--- src/rtl/csr_seq_pkg.sv ---
// Shared types and CSR address map for the CSR/system-instruction serializer.
// csr_index() packs the implemented machine-mode CSRs into a dense select.
package csr_seq_pkg;

    localparam int CSR_BITS  = 3;
    localparam int CSR_IDX_W = CSR_BITS + 1;

    localparam logic [CSR_IDX_W-1:0] CSR_IDX_NONE = '1;

    localparam logic [7:0] CAUSE_ILLEGAL = 8'd2;
    localparam logic [7:0] CAUSE_ECALL_M = 8'd11;

    typedef enum logic [2:0] {
        OP_CSRRW = 3'd0,
        OP_CSRRS = 3'd1,
        OP_CSRRC = 3'd2,
        OP_ECALL = 3'd3,
        OP_MRET  = 3'd4
    } csr_op_t;

    typedef enum logic [1:0] {
        SPECIAL_NONE  = 2'd0,
        SPECIAL_ECALL = 2'd1,
        SPECIAL_MRET  = 2'd2
    } csr_special_t;

    typedef enum logic [1:0] {
        ST_IDLE      = 2'd0,
        ST_WAIT_HEAD = 2'd1,
        ST_EXEC      = 2'd2,
        ST_FLUSH     = 2'd3
    } csr_seq_state_t;

    function automatic logic [CSR_IDX_W-1:0] csr_index(input logic [11:0] addr);
        case (addr)
            12'h300: return CSR_IDX_W'(0);  // mstatus
            12'h301: return CSR_IDX_W'(1);  // misa
            12'h304: return CSR_IDX_W'(2);  // mie
            12'h305: return CSR_IDX_W'(3);  // mtvec
            12'h340: return CSR_IDX_W'(4);  // mscratch
            12'h341: return CSR_IDX_W'(5);  // mepc
            12'h342: return CSR_IDX_W'(6);  // mcause
            12'h343: return CSR_IDX_W'(7);  // mtval
            12'h344: return CSR_IDX_W'(8);  // mip
            default: return CSR_IDX_NONE;
        endcase
    endfunction

    function automatic logic csr_valid_addr(input logic [11:0] addr);
        return csr_index(addr) != CSR_IDX_NONE;
    endfunction

endpackage

--- src/rtl/csr_seq_rmw_alu.sv ---
// Read-modify-write datapath for CSRRW/CSRRS/CSRRC.
// Set/clear with a zero source performs no write.
module csr_rmw_alu
    import csr_seq_pkg::*;
(
    input  csr_op_t     op,
    input  logic [31:0] rdata,
    input  logic [31:0] src,
    output logic [31:0] wdata,
    output logic        write_en
);

    always_comb begin
        wdata    = '0;
        write_en = 1'b0;
        case (op)
            OP_CSRRW: begin
                wdata    = src;
                write_en = 1'b1;
            end
            OP_CSRRS: begin
                wdata    = rdata | src;
                write_en = (src != 32'd0);
            end
            OP_CSRRC: begin
                wdata    = rdata & ~src;
                write_en = (src != 32'd0);
            end
            default: begin
                wdata    = '0;
                write_en = 1'b0;
            end
        endcase
    end

endmodule

--- src/rtl/csr_seq.sv ---
// Serializing controller for CSR/system instructions: waits for ROB head,
// performs the CSR access or privilege change, then flushes and redirects.
module csr_seq
    import csr_seq_pkg::*;
#(
    parameter int ROB_TAG_W = 5,
    parameter int CSR_IDX_W = csr_seq_pkg::CSR_IDX_W
) (
    input  logic                 clk,
    input  logic                 reset,
    input  logic                 req_valid,
    output logic                 req_ready,
    input  csr_op_t              req_op,
    input  logic [11:0]          req_addr,
    input  logic [31:0]          req_src,
    input  logic [ROB_TAG_W-1:0] req_tag,
    input  logic [31:0]          req_pc,
    input  logic                 rob_head_valid,
    input  logic [ROB_TAG_W-1:0] rob_head_tag,
    input  logic                 exc_valid,
    input  logic [7:0]           exc_mcause,
    input  logic [31:0]          exc_pc,
    input  logic                 kill,
    output logic [CSR_IDX_W-1:0] csr_read_select,
    output logic [CSR_IDX_W-1:0] csr_write_select,
    output logic                 valid_read,
    output logic                 valid_write,
    output logic [31:0]          csr_wdata,
    output logic [1:0]           special,
    output logic                 exception,
    output logic [7:0]           mcause,
    output logic [31:0]          mepc_wdata,
    input  logic [31:0]          csr_rdata,
    input  logic [31:0]          mepc_rdata,
    input  logic [31:0]          mtvec_rdata,
    input  logic                 illegal_access,
    output logic                 cdb_valid,
    output logic [ROB_TAG_W-1:0] cdb_tag,
    output logic [31:0]          cdb_data,
    output logic                 commit_done,
    output logic                 flush,
    output logic [31:0]          redirect_pc
);

    csr_seq_state_t state, next_state;

    csr_op_t              op_q;
    logic [11:0]          addr_q;
    logic [31:0]          src_q;
    logic [ROB_TAG_W-1:0] tag_q;
    logic [31:0]          pc_q;
    logic [31:0]          target_q;
    logic [31:0]          old_q;
    logic                 cdb_en_q;

    logic                 capture;
    logic                 load_target;
    logic [31:0]          target_d;
    logic                 cdb_en_d;
    logic                 illegal;
    logic [31:0]          alu_wdata;
    logic                 alu_we;
    logic [CSR_IDX_W-1:0] sel;

    csr_rmw_alu u_alu (
        .op       (op_q),
        .rdata    (csr_rdata),
        .src      (src_q),
        .wdata    (alu_wdata),
        .write_en (alu_we)
    );

    assign sel = CSR_IDX_W'(csr_index(addr_q));

    always_comb begin
        case (op_q)
            OP_CSRRW, OP_CSRRS, OP_CSRRC: illegal = !csr_valid_addr(addr_q) || illegal_access;
            OP_ECALL:                     illegal = 1'b0;
            OP_MRET:                      illegal = illegal_access;
            default:                      illegal = 1'b1;
        endcase
    end

    always_comb begin
        next_state       = state;
        req_ready        = 1'b0;
        capture          = 1'b0;
        load_target      = 1'b0;
        target_d         = '0;
        cdb_en_d         = 1'b0;
        csr_read_select  = '0;
        csr_write_select = '0;
        valid_read       = 1'b0;
        valid_write      = 1'b0;
        csr_wdata        = '0;
        special          = SPECIAL_NONE;
        exception        = 1'b0;
        mcause           = '0;
        mepc_wdata       = '0;
        cdb_valid        = 1'b0;
        cdb_tag          = '0;
        cdb_data         = '0;
        commit_done      = 1'b0;
        flush            = 1'b0;
        redirect_pc      = '0;

        case (state)
            ST_IDLE: begin
                // A committing exception wins the cycle; dispatch sees no ready.
                req_ready = !exc_valid;
                if (exc_valid) begin
                    exception   = 1'b1;
                    mcause      = exc_mcause;
                    mepc_wdata  = exc_pc;
                    target_d    = mtvec_rdata;
                    load_target = 1'b1;
                    next_state  = ST_FLUSH;
                end else if (req_valid) begin
                    capture    = 1'b1;
                    next_state = ST_WAIT_HEAD;
                end
            end

            ST_WAIT_HEAD: begin
                if (kill) begin
                    next_state = ST_IDLE;
                end else if (exc_valid) begin
                    exception   = 1'b1;
                    mcause      = exc_mcause;
                    mepc_wdata  = exc_pc;
                    target_d    = mtvec_rdata;
                    load_target = 1'b1;
                    next_state  = ST_FLUSH;
                end else if (rob_head_valid && rob_head_tag == tag_q) begin
                    next_state = ST_EXEC;
                end
            end

            ST_EXEC: begin
                valid_read       = 1'b1;
                csr_read_select  = sel;
                csr_write_select = sel;
                csr_wdata        = alu_wdata;
                load_target      = 1'b1;
                next_state       = ST_FLUSH;
                if (illegal) begin
                    exception  = 1'b1;
                    mcause     = CAUSE_ILLEGAL;
                    mepc_wdata = pc_q;
                    target_d   = mtvec_rdata;
                end else if (op_q == OP_ECALL) begin
                    special    = SPECIAL_ECALL;
                    exception  = 1'b1;
                    mcause     = CAUSE_ECALL_M;
                    mepc_wdata = pc_q;
                    target_d   = mtvec_rdata;
                end else if (op_q == OP_MRET) begin
                    special  = SPECIAL_MRET;
                    target_d = mepc_rdata;
                end else begin
                    valid_write = alu_we;
                    target_d    = pc_q + 32'd4;
                    cdb_en_d    = 1'b1;
                end
            end

            ST_FLUSH: begin
                flush       = 1'b1;
                commit_done = 1'b1;
                redirect_pc = target_q;
                cdb_valid   = cdb_en_q;
                cdb_tag     = cdb_en_q ? tag_q : '0;
                cdb_data    = cdb_en_q ? old_q : '0;
                next_state  = ST_IDLE;
            end

            default: next_state = ST_IDLE;
        endcase
    end

    always_ff @(posedge clk) begin
        if (reset) begin
            state    <= ST_IDLE;
            cdb_en_q <= 1'b0;
        end else begin
            state <= next_state;
            if (load_target) cdb_en_q <= cdb_en_d;
        end
    end

    // Held operands and results carry no reset; they are only observed under state.
    always_ff @(posedge clk) begin
        if (capture) begin
            op_q   <= req_op;
            addr_q <= req_addr;
            src_q  <= req_src;
            tag_q  <= req_tag;
            pc_q   <= req_pc;
        end
        if (load_target) target_q <= target_d;
        if (state == ST_EXEC) old_q <= csr_rdata;
    end

endmodule

--- config.mk ---
export PLATFORM = ihp-sg13g2
export DESIGN_NAME = csr_seq
export DESIGN_NICKNAME = d
export VERILOG_FILES = /design/src/rtl/csr_seq_pkg.sv /design/src/rtl/csr_seq_rmw_alu.sv /design/src/rtl/csr_seq.sv
export SDC_FILE = /design/constraint.sdc
export NUM_CORES = 1
export LEC_CHECK = 0
export BUFFER_PORTS_ARGS = -buffer_cell sg13g2_buf_4
export CAP_MARGIN = 10
export CORE_ASPECT_RATIO = 0.5
export CORE_MARGIN = 22
export CORE_UTILIZATION = 35
export CTS_BUF_LIST = sg13g2_buf_8
export DETAILED_ROUTE_END_ITERATION = 12
export GPL_ROUTABILITY_DRIVEN = 0
export GPL_TIMING_DRIVEN = 0
export PLACE_DENSITY = 0.7
export SYNTH_ARGS = -nofsm -noshare
export SYNTH_HDL_FRONTEND = slang
export SYNTH_HIERARCHICAL = 1
export SYNTH_SLANG_ARGS = --single-unit
--- constraint.sdc ---
create_clock -name clk -period 2.5 [get_ports clk]
set_input_delay 0.75 -clock clk [delete_from_list [all_inputs] [get_ports clk]]
set_output_delay 0.75 -clock clk [all_outputs]
set_load 0.05 [all_outputs]
==> results of run 1 <==
how the worst min path moves through the flow:
stage / start / to / slack [ns] / cells after the start
floorplan: cdb_en_q / cdb_en_q / 0.28 / 2
finish: cdb_en_q / cdb_en_q / 0.31 / 2
CTS: old_q[3] / old_q[3] / 0.32 / 1
detailed placement: old_q[3] / old_q[3] / 0.31 / 1
global placement: cdb_en_q / cdb_en_q / 0.30 / 2
global route: old_q[3] / old_q[3] / 0.32 / 1
cell type report:
cell class | count | area (µm²) | area share, %
multi-input cells | 678 | 7370 | 30.4
repair buffers | 452 | 6210 | 25.6
clock buffers | 49 | 1160 | 4.77
inverters | 39 | 218 | 0.898
flip-flops and latches | 151 | 7400 | 30.5
plain buffers | 70 | 748 | 3.08
tie cells | 151 | 1100 | 4.52
clock inverters | 9 | 49.0 | 0.202
worst reg2reg max path: stages, from the launching register on:
cell and delay, ns:
sg13g2_dfrbpq_1 0.18, sg13g2_or2_2 0.13, sg13g2_nor4_2 0.19, sg13g2_buf_1 0.12, sg13g2_buf_1 0.15, sg13g2_and3_1 0.16
sg13g2_nor3_2 0.04, sg13g2_buf_1 0.15, sg13g2_buf_2 0.13, sg13g2_buf_1 0.18, sg13g2_a22oi_1 0.14, sg13g2_nand2_1 0.07
repair_timing:
action | 4_1_cts | 5_1_grt
hold buffers | 0 | 0
gates cloned | 0 | 0
endpoints found under the setup margin | 73 | 54
hold endpoints to repair | 0 | 0
pin swaps | 2 | 3
gates resized for setup | 21 | 24
setup buffers | 5 | 4
kinds of logic after synthesis:
kind of cell           synth area share (%)
AND/OR/NAND/NOR                        20.4
flip-flops                             47.1
other                                0.0462
XOR/XNOR                               2.77
AO/OA/AOI/OAI                          10.2
buffers and inverters                  6.09
multiplexers                           13.4
cells in the mapped netlist:
cell	n	area share [%]
sg13g2_nand2_1	144	6.7
sg13g2_buf_16	1	0.29
sg13g2_xnor2_1	26	2.4
sg13g2_nand4_1	9	0.62
sg13g2_tiehi	1	0.046
sg13g2_buf_4	5	0.46
sg13g2_nor4_1	14	0.97
sg13g2_or2_2	1	0.069
sg13g2_nor3_1	16	0.92
sg13g2_a22oi_1	32	2.2
sg13g2_buf_2	20	1.2
sg13g2_a221oi_1	8	0.74
sg13g2_nand3_1	14	0.81
sg13g2_xor2_1	4	0.37
sg13g2_nor2_1	27	1.2
sg13g2_and3_1	2	0.16
sg13g2_inv_4	1	0.069
sg13g2_mux2_1	115	13
sg13g2_or2_1	3	0.17
sg13g2_nor2_2	3	0.21
sg13g2_nor4_2	4	0.55
sg13g2_a21o_1	5	0.40
sg13g2_a21oi_2	1	0.092
sg13g2_and2_1	115	6.6
sg13g2_a21oi_1	12	0.69
sg13g2_dfrbpq_1	151	47
sg13g2_inv_1	38	1.3
sg13g2_nor2b_1	3	0.17
sg13g2_mux2_2	1	0.13
sg13g2_buf_8	6	0.90
sg13g2_buf_1	41	1.9
sg13g2_nand3b_1	1	0.081
sg13g2_o21ai_1	104	6.0
sg13g2_nand2b_2	1	0.092
sg13g2_nor3_2	3	0.31
sg13g2_and4_1	3	0.28
sg13g2_nand2b_1	6	0.35
sg13g2_and3_2	1	0.081
sequential cells by signal, indices dropped and copies added, names as in the netlist:
signal and flops:
addr_q 12, op_q 3, tag_q 5, state 2, cdb_en_q 1, target_q 32
pc_q 32, old_q 32, src_q 32
metrics by stage:
step                hold WS [ns]  area [µm²]   TNS, ns  std cells  setup WS [ns]
floorplan                  0.282       16800         0       1092          0.259
global placement           0.301       22400    -0.358       1481         -0.183
detailed placement         0.309       22800     -3.10       1534         -0.386
CTS                        0.316       24100         0       1596        0.00666
global route               0.323       24300  -0.00145       1599       -0.00145
finish                     0.309       24300         0       1599         0.0662
per-layer routing:
layer / global-route usage, % / vias to the layer above
Metal5: 0 / -
Metal4: 0.540 / 2
Metal3: 12.1 / 275
Metal2: 28.8 / 4036
Metal1: - / 4476
report_power, final:
| group | switching (mW) | internal (mW) |
|---|---|---|
| Sequential | 0.307 | 4.03 |
| Clock | 0.802 | 1.44 |
| Combinational | 1.02 | 0.955 |
| Total | 2.13 | 6.43 |
==> flow_summary_export.csv, run 1 <==
group,metric,value,unit
sta,finalCritPeriodShare,97.4,%
die,start_util,35.6,%
worst_hold_path,min_path_type,"flop to flop",
status,violations,"max-fanout violations",
status,run_status,"finished, violations left",
clock_tree,max-clock-path-buffers,3,
final_layout,layout-drive-gt1-share,32.3,%
job,max-cap-violations,0,
yosys,synth.yosys.seq_area_share,47.1,%
power_and_ir_drop,finalPower,8.57,mW
final_layout,final_net_count,1824,
worst_setup_path,critical_path.startpoint,"exc_valid",
die,io_pins,390,
worst_setup_path,path_depth,9,
die,core_region_area,44100,µm²
clock_tree,clkSinkCount,151,
sta,slew_violations,0,
yosys,netlist-cell-type-count,38,
grt,grt_pass1_vias,8907,
worst_setup_path,critPathTopFamily,"buffers and inverters",
sta,fmax,0.411,GHz
worst_setup_path,critPathCapture,"mepc_wdata[23]",
final_layout,antennaDiodeCount,0,
grt,grt_first_pass_wirelength,72700,µm
worst_setup_path,startpoint_type,"input pin",
power_and_ir_drop,p_leak,1450,nW
route,wl_per_cell,32.3,µm
clock_tree,ctsRootBufferMaster,"sg13g2_buf_8",
yosys,post_synth.cell_area_avg,16.7,µm²
clock_tree,cts_tree,"done",
final_layout,layout_common_cells,"sg13g2_buf_4, sg13g2_tiehi, sg13g2_dfrbpq_1",
sta,relSlewSlack,86.3,%
route,drt-initial-drc-count,531,
worst_setup_path,cpMaxStageDelayCell,"sg13g2_buf_4",
yosys,yosys_register_bits,151,
clock_tree,h-tree-depth,5,
worst_setup_path,worst_ep_required_time,1.75,ns
sta,fin_crit,2.43,ns
power_and_ir_drop,power-per-cell-area,353,nW/µm²
sta,hold_viol_final,0,
yosys,yosys_warnings,4,
grt,initial_antenna_violation_count,0,
sta,worst_slew_pin_slew,0.342,ns
route,wl_metal2,32400,µm
route,ant_nets,0,
die,floorplan.tapcells,0,
route,detail_route.vias_per_cell,5.50,
worst_setup_path,worst_setup_path_end_kind,"output port",
power_and_ir_drop,vdd.ir_drop.worst,7.09,mV
worst_setup_path,crit_path_max_fanout,8,
die,fp.dieW,344,µm
clock_tree,worst_setup_hold_path_clk_slew,0.03,ns
yosys,synth.cell_area,15700,µm²
final_layout,final.fill_count,2434,
worst_setup_path,critical_path.reg2reg.endpoint,"target_q[25]",
grt,globalRouteTotalUtil,9.84,%
sta,clock-skew-final,0.00542,ns
worst_setup_path,critical_path.cell_chain,"buf_4 -> nor2b_2 -> and2_1 -> buf_8 -> buf_1 -> buf_8 -> nand2_1 -> o21ai_1 -> buf_4",
worst_setup_path,timing.setup.critical_path_class,"input pin to output port",
final_layout,area_growth,54.4,%
yosys,synthCells,942,
worst_setup_path,cp_num_buf_inv,5,
worst_setup_path,critical-path-max-stage-delay,0.18,ns
route,drt_first_pass_iters,5,
worst_setup_path,worst_reg2reg_setup_slack,0.74,ns
die,floorplan.die.height,194,µm
sta,report.final.setup_viol,0,
clock_tree,clkLatencyLatePin,0.30,ns
worst_setup_path,regToRegStartpoint,"addr_q[10]",
grt,overflow,0,
die,floorplan.rows,39,
placement,count_of_port_buffers_added_during_placement,389,
route,drc,0,
placement,place_hpwl,44000,µm
grt,largest_net_degree_at_the_start_of_global_routing,17,
route,metal4_wirelength,2070,µm
die,floorplan.die_area,66600,µm²
route,route.metal3.wl,17100,µm
clock_tree,cts_inserted_buffers,49,
route,route.vias.total,8789,
sta,pins_over_their_fanout_limit,1,
final_layout,final_core_util,55.0,%
route,detail_route.wirelength,51600,µm
final_layout,mostFrequentLayoutCell,"sg13g2_buf_4",
worst_setup_path,worst-endpoint-arrival,1.68,ns
worst_setup_path,worstRegToRegCells,11,
(Power assumes the default switching activity.)
==> inputs of run 2 (changes only) <==
ABC_CLOCK_PERIOD_IN_PS = 2500   (was unset)
BUFFER_PORTS_ARGS = -buffer_cell sg13g2_buf_2   (was -buffer_cell sg13g2_buf_4)
REMOVE_ABC_BUFFERS = 1   (was unset)
==> run 2 against run 1 <==
The flow still finishes with violations (max-fanout violations). Critical path depth rose by 1. Via count down 2.0%. Flip-flop and latch count is the same. Sequential power is essentially flat. Worst hold slack improved by 0.0050 ns. Global-route usage fell by 0.62 points. Critical path type unchanged. Critical endpoint is now exception. Largest power group unchanged.
==> flow_summary_export.csv, run 2 (synthesized netlist as in run 1, its figures left out) <==
group,metric,value,unit
status,run_status,"finished, violations left",
status,violations,"max-fanout violations",
grt,globalRouteTotalUtil,9.22,%
clock_tree,ctsRootBufferMaster,"sg13g2_buf_8",
final_layout,layout_common_cells,"sg13g2_buf_2, sg13g2_tiehi, sg13g2_dfrbpq_1",
sta,relSlewSlack,80.7,%
sta,clock-skew-final,0.00598,ns
worst_setup_path,worst_ep_required_time,1.75,ns
power_and_ir_drop,pwr-share-comb,21.3,%
route,detail_route.vias_per_cell,5.48,
die,core_region_area,44100,µm²
worst_setup_path,critical-path-max-stage-delay,0.14,ns
die,floorplan.die_area,66600,µm²
final_layout,post-route-cell-area,22000,µm²
sta,hold_viol_final,0,
route,detail_route.wirelength,49000,µm
route,ant_nets,0,
power_and_ir_drop,p_leak,1520,nW
final_layout,final.fill_count,2631,
route,wl_per_cell,31.2,µm
clock_tree,clkSinkCount,151,
clock_tree,cts_tree,"done",
power_and_ir_drop,vdd.ir_drop.worst,9.38,mV
worst_setup_path,cp_num_buf_inv,6,
clock_tree,cts_hold_buf,0,
worst_setup_path,worst_setup_path_end_kind,"output port",
job,max-cap-violations,0,
worst_setup_path,critPathTopFamily,"buffers and inverters",
placement,count_of_port_buffers_added_during_placement,389,
clock_tree,max-clock-path-buffers,3,
clock_tree,h-tree-depth,5,
clock_tree,clkLatencyLatePin,0.31,ns
die,io_pins,390,
clock_tree,worst_setup_hold_path_clk_slew,0.02,ns
sta,fin_crit,2.45,ns
final_layout,layout-drive-gt1-share,31.6,%
worst_setup_path,crit_top_cell,"sg13g2_buf_8",
die,floorplan.tapcells,0,
final_layout,mostFrequentLayoutCell,"sg13g2_buf_2",
power_and_ir_drop,internal_power,6.27,mW
die,start_util,35.6,%
power_and_ir_drop,p_clk_share,26.7,%
route,route.vias.total,8610,
sta,slew_violations,0,
die,fp.dieW,344,µm
route,drt_first_pass_iters,5,
placement,place_hpwl,41000,µm
placement,placement.cell_area,20200,µm²
power_and_ir_drop,power.net_switching,2.08,mW
sta,report.final.setup_viol,0,
grt,overflow,0,
worst_setup_path,startpoint_type,"input pin",
sta,finalCritPeriodShare,97.9,%
sta,pins_over_their_fanout_limit,1,
worst_setup_path,timing.setup.critical_path_class,"input pin to output port",
grt,grt_first_pass_wirelength,67500,µm
power_and_ir_drop,power-per-cell-area,381,nW/µm²
sta,timing.hold.ws,0.314,ns
power_and_ir_drop,p_sw_share,24.9,%
final_layout,final-seq-area,7400,µm²
grt,largest_net_degree_at_the_start_of_global_routing,17,
grt,grt_pass1_vias,8348,
worst_setup_path,crit_path_max_fanout,8,
worst_hold_path,min_path_type,"flop to flop",
placement,place_worst_setup_slack,-0.812,ns
final_layout,final_net_count,1797,
sta,worst_slew_pin_slew,0.483,ns
sta,fmax,0.408,GHz
die,floorplan.rows,39,
worst_setup_path,critical_path.cell_chain,"buf_2 -> nor2b_2 -> and2_2 -> buf_8 -> buf_8 -> nor3_1 -> nor3_2 -> buf_8 -> buf_8 -> buf_8",
final_layout,multiInputGateArea,7390,µm²
clock_tree,cts_inserted_buffers,49,
worst_setup_path,worst-endpoint-arrival,1.70,ns
route,drc,0,
sta,timing.final.ws_setup,0.0514,ns
power_and_ir_drop,sequential_group_share_of_total_power,52.1,%
final_layout,area_growth,39.8,%
worst_setup_path,cpMaxStageDelayCell,"sg13g2_and2_2",
route,drt-initial-drc-count,591,
grt,initial_antenna_violation_count,0,
final_layout,antennaDiodeCount,0,
worst_setup_path,worst_reg2reg_setup_slack,0.58,ns
die,floorplan.die.height,194,µm
[run 2: path summary, 6_finish.rpt]
check,start,endpoint,cells past startpoint
setup / recovery,exc_valid,exception,10
hold / removal,old_q[11],old_q[11],1
setup reg to reg,pc_q[3],target_q[20],8
hold reg to reg,old_q[11],old_q[11],1
[run 2: cell type report]
cell class,instances,share of cell area [%]
clock inverters,9,0.223
tie cells,151,4.99
repair buffers,495,21.1
inverters,39,0.992
flip-flops and latches,151,33.7
clock buffers,49,5.26
multi-input cells,678,33.7
[run 2: per-layer routing]
metal   up-vias  part of all wire (%)  GRT usage (%)  wire [µm]
Metal1     4431                     -              -          -
Metal3      309                    32           10.9      15500
Metal5        -                0.0082              0          4
Metal4        2                   5.4          0.369       2630
Metal2     3868                    63           27.8      30900
[run 2: power groups by stage]
stage / combinational (mW) / clock (mW) / sequential [mW]
detailed placement: 1.68 / 0 / 4.37
global route: 1.93 / 2.37 / 4.41
floorplan: 1.17 / 0 / 4.26
global placement: 1.65 / 0 / 4.35
finish: 1.78 / 2.23 / 4.35
CTS: 1.74 / 2.25 / 4.35
[run 2: stage by stage]
step	power (mW)	utilization (%)	setup TNS, ns	std cells
finish	8.36	49.8	0	1572
global route	8.71	49.8	-0.00372	1572
CTS	8.34	49.4	0	1567
detailed placement	6.05	45.9	-16.15	1500
global placement	6.00	44.4	-236.72	1408
floorplan	5.43	-	-142.52	1019
[run 2: timing repair]
action | in CTS | in global routing
cloned | 0 | 0
endpoints found under the hold margin | 0 | 0
setup buffers | 14 | 5
pin swaps | 7 | 6
endpoints found under the setup margin | 115 | 79
resized for setup | 55 | 30
==> inputs of run 3 (changes only) <==
SETUP_SLACK_MARGIN = 0.5   (was unset)
==> run 3 against run 2 <==
Global-route usage is 0.81 points higher. Routed wire length is 20% higher. Largest power group unchanged. The flow finishes with violations (max-fanout violations, negative setup slack). Fmax is 8.7% lower. Sequential power hardly changed. Count of clock-buffer cells in the layout stayed put. Power is 8.8% higher. Final cell count is 5.9% higher. Core utilization is 9.9 points higher. Largest cell class is now buffers. Sequential share of layout area is 5.6 points lower. Die area stayed put.
==> flow_summary_export.csv, run 3 (synthesized netlist as in run 1, its figures left out) <==
group,metric,value,unit
placement,place_worst_setup_slack,-0.812,ns
sta,slew_violations,0,
worst_hold_path,hp-start,"old_q[11]",
worst_setup_path,crit_path_max_fanout,5,
worst_setup_path,worst_reg2reg_setup_slack,-0.18,ns
worst_setup_path,worstRegToRegCells,24,
power_and_ir_drop,vdd.ir_drop.worst,4.91,mV
power_and_ir_drop,power-per-cell-area,345,nW/µm²
grt,largest_net_degree_at_the_start_of_global_routing,17,
worst_setup_path,worst_ep_required_time,2.68,ns
final_layout,multiInputGateArea,7630,µm²
grt,overflow,0,
route,drt_first_pass_iters,5,
final_layout,layout_common_cells,"sg13g2_buf_2, sg13g2_buf_8, sg13g2_tiehi",
worst_setup_path,critical_path.reg2reg.endpoint,"cdb_en_q",
placement,count_of_port_buffers_added_during_placement,389,
power_and_ir_drop,p_leak,1420,nW
worst_setup_path,startpoint_type,"flop",
final_layout,final.fill_count,2129,
grt,grt_pass1_vias,9021,
status,run_status,"finished, violations left",
final_layout,mostFrequentLayoutCell,"sg13g2_buf_2",
final_layout,area_growth,67.6,%
final_layout,antennaDiodeCount,0,
grt,initial_antenna_violation_count,0,
worst_setup_path,timing.setup.critical_path_class,"flop to flop",
sta,relSlewSlack,79.5,%
worst_setup_path,cpMaxStageDelayCell,"sg13g2_nor4_2",
power_and_ir_drop,finalPower,9.09,mW
status,violations,"max-fanout violations, negative setup slack",
die,floorplan.tapcells,0,
worst_setup_path,crit_top_cell,"sg13g2_buf_1",
sta,fmax,0.373,GHz
die,fp.dieW,344,µm
worst_hold_path,hold_end,"old_q[11]",
clock_tree,h-tree-depth,5,
worst_hold_path,min_path_type,"flop to flop",
route,drc,0,
placement,place_hpwl,41000,µm
worst_setup_path,cp_num_buf_inv,18,
route,wl_per_cell,35.4,µm
final_layout,final_net_count,1889,
route,ant_nets,0,
clock_tree,clkLatencyLatePin,0.31,ns
clock_tree,worst_setup_hold_path_clk_slew,0.03,ns
final_layout,final-seq-area,7410,µm²
sta,finalCritPeriodShare,107,%
die,floorplan.die.height,194,µm
clock_tree,max-clock-path-buffers,3,
clock_tree,cts_inserted_buffers,49,
die,start_util,35.6,%
sta,hold_viol_final,0,
die,io_pins,390,
sta,report.final.setup_viol,32,
worst_hold_path,worstHoldPathCells,1,
die,core_region_area,44100,µm²
die,floorplan.die_area,66600,µm²
worst_setup_path,worst-endpoint-arrival,2.86,ns
clock_tree,cts_tree,"done",
clock_tree,ctsRootBufferMaster,"sg13g2_buf_8",
clock_tree,clkSinkCount,151,
worst_setup_path,critPathTopFamily,"buffers and inverters",
worst_setup_path,critical_path.cell_chain,"nand2b_1 -> nor4_2 -> buf_2 -> nand2_1 -> nor3_2 -> buf_1 -> buf_1 -> buf_1 -> buf_1 -> buf_1 -> buf_1 -> buf_1 -> buf_1 -> buf_1 -> buf_1 -> buf_1 -> buf_1 -> buf_1 -> buf_1 -> buf_1 -> buf_1 -> buf_2 -> a21oi_1 -> nor2_1",
sta,fin_crit,2.68,ns
clock_tree,cts_hold_buf,0,
sta,pins_over_their_fanout_limit,1,
worst_setup_path,regToRegStartpoint,"addr_q[8]",
job,max-cap-violations,0,
die,floorplan.rows,39,
route,drt-initial-drc-count,945,
grt,globalRouteTotalUtil,10.0,%
final_layout,layout-drive-gt1-share,38.2,%
route,detail_route.wirelength,58900,µm
final_layout,layout.cells.non_filler,1664,
route,route.vias.total,9924,
sta,timing.final.ws_setup,-0.183,ns
sta,timing.hold.ws,0.314,ns
grt,grt_first_pass_wirelength,73700,µm
sta,fin_setup_tns,-1.68,ns
sta,grt_setup_unrepaired,"yes",
worst_setup_path,critical-path-max-stage-delay,0.22,ns
route,detail_route.vias_per_cell,5.96,
sta,worst_slew_pin_slew,0.514,ns
worst_setup_path,worst_setup_path_end_kind,"flop",
placement,place.detailed.instances,1500,
sta,clock-skew-final,0.00656,ns
==> run 3: worst max-delay path by stage <==
stage / from / end / depth (start not counted)
3_3_place_gp: exc_valid / exception / 6
2_1_floorplan: exc_valid / addr_q[4] / 3
3_5_place_dp: exc_valid / exception / 11
5_1_grt: addr_q[3] / cdb_en_q / 24
6_report: addr_q[8] / cdb_en_q / 24
4_1_cts: exc_valid / exception / 11
==> run 3: metrics by stage <==
stage	util (%)	cell area (µm²)
after floorplan	-	16100
after global routing	59.7	26300
final	59.7	26300
after CTS	55.3	24400
after detailed placement	45.9	20200
after global placement	44.4	19600
==> run 3: worst reg2reg max path, stage by stage, from the launching register on <==
cell	delay (ns)
sg13g2_dfrbpq_1	0.19
sg13g2_nand2b_1	0.10
sg13g2_nor4_2	0.22
sg13g2_buf_2	0.17
sg13g2_nand2_1	0.16
sg13g2_nor3_2	0.16
sg13g2_buf_1	0.11
sg13g2_buf_1	0.07
sg13g2_buf_1	0.06
sg13g2_buf_1	0.07
sg13g2_buf_1	0.07
sg13g2_buf_1	0.08
sg13g2_buf_1	0.08
sg13g2_buf_1	0.07
sg13g2_buf_1	0.10
sg13g2_buf_1	0.10
sg13g2_buf_1	0.09
sg13g2_buf_1	0.08
sg13g2_buf_1	0.07
sg13g2_buf_1	0.08
sg13g2_buf_1	0.08
sg13g2_buf_1	0.08
sg13g2_buf_2	0.11
sg13g2_a21oi_1	0.06
sg13g2_nor2_1	0.09
==> run 3: cell type report <==
type                            instances  share of cell area (%)
Timing Repair Buffer                  587                    33.3
Clock inverter                          9                   0.186
Sequential cell                       151                    28.2
Clock buffer                           49                    4.39
Inverter                               39                   0.827
Tie cell                              151                    4.16
Multi-Input combinational cell        678                    29.0
==> run 3: timing repair <==
item	CTS	global route
pin swaps	40	39
setup buffers	83	23
endpoints found under the setup margin	188	181
resized for setup	334	261
gates cloned	0	0
==> run 3: per-layer routing <==
layer | vias up | GRT usage (%) | part of all wire [%] | routed length (µm)
Metal4 | 15 | 1.10 | 12 | 6970
Metal5 | - | 0 | 0.076 | 45
Metal1 | 4621 | - | - | -
Metal2 | 4566 | 29.9 | 58 | 34300
Metal3 | 722 | 11.6 | 30 | 17600
==> run 3: power by group <==
group / internal (mW) / switching, mW
clock network: 1.44 / 0.814
registers: 4.04 / 0.333
logic: 1.27 / 1.19
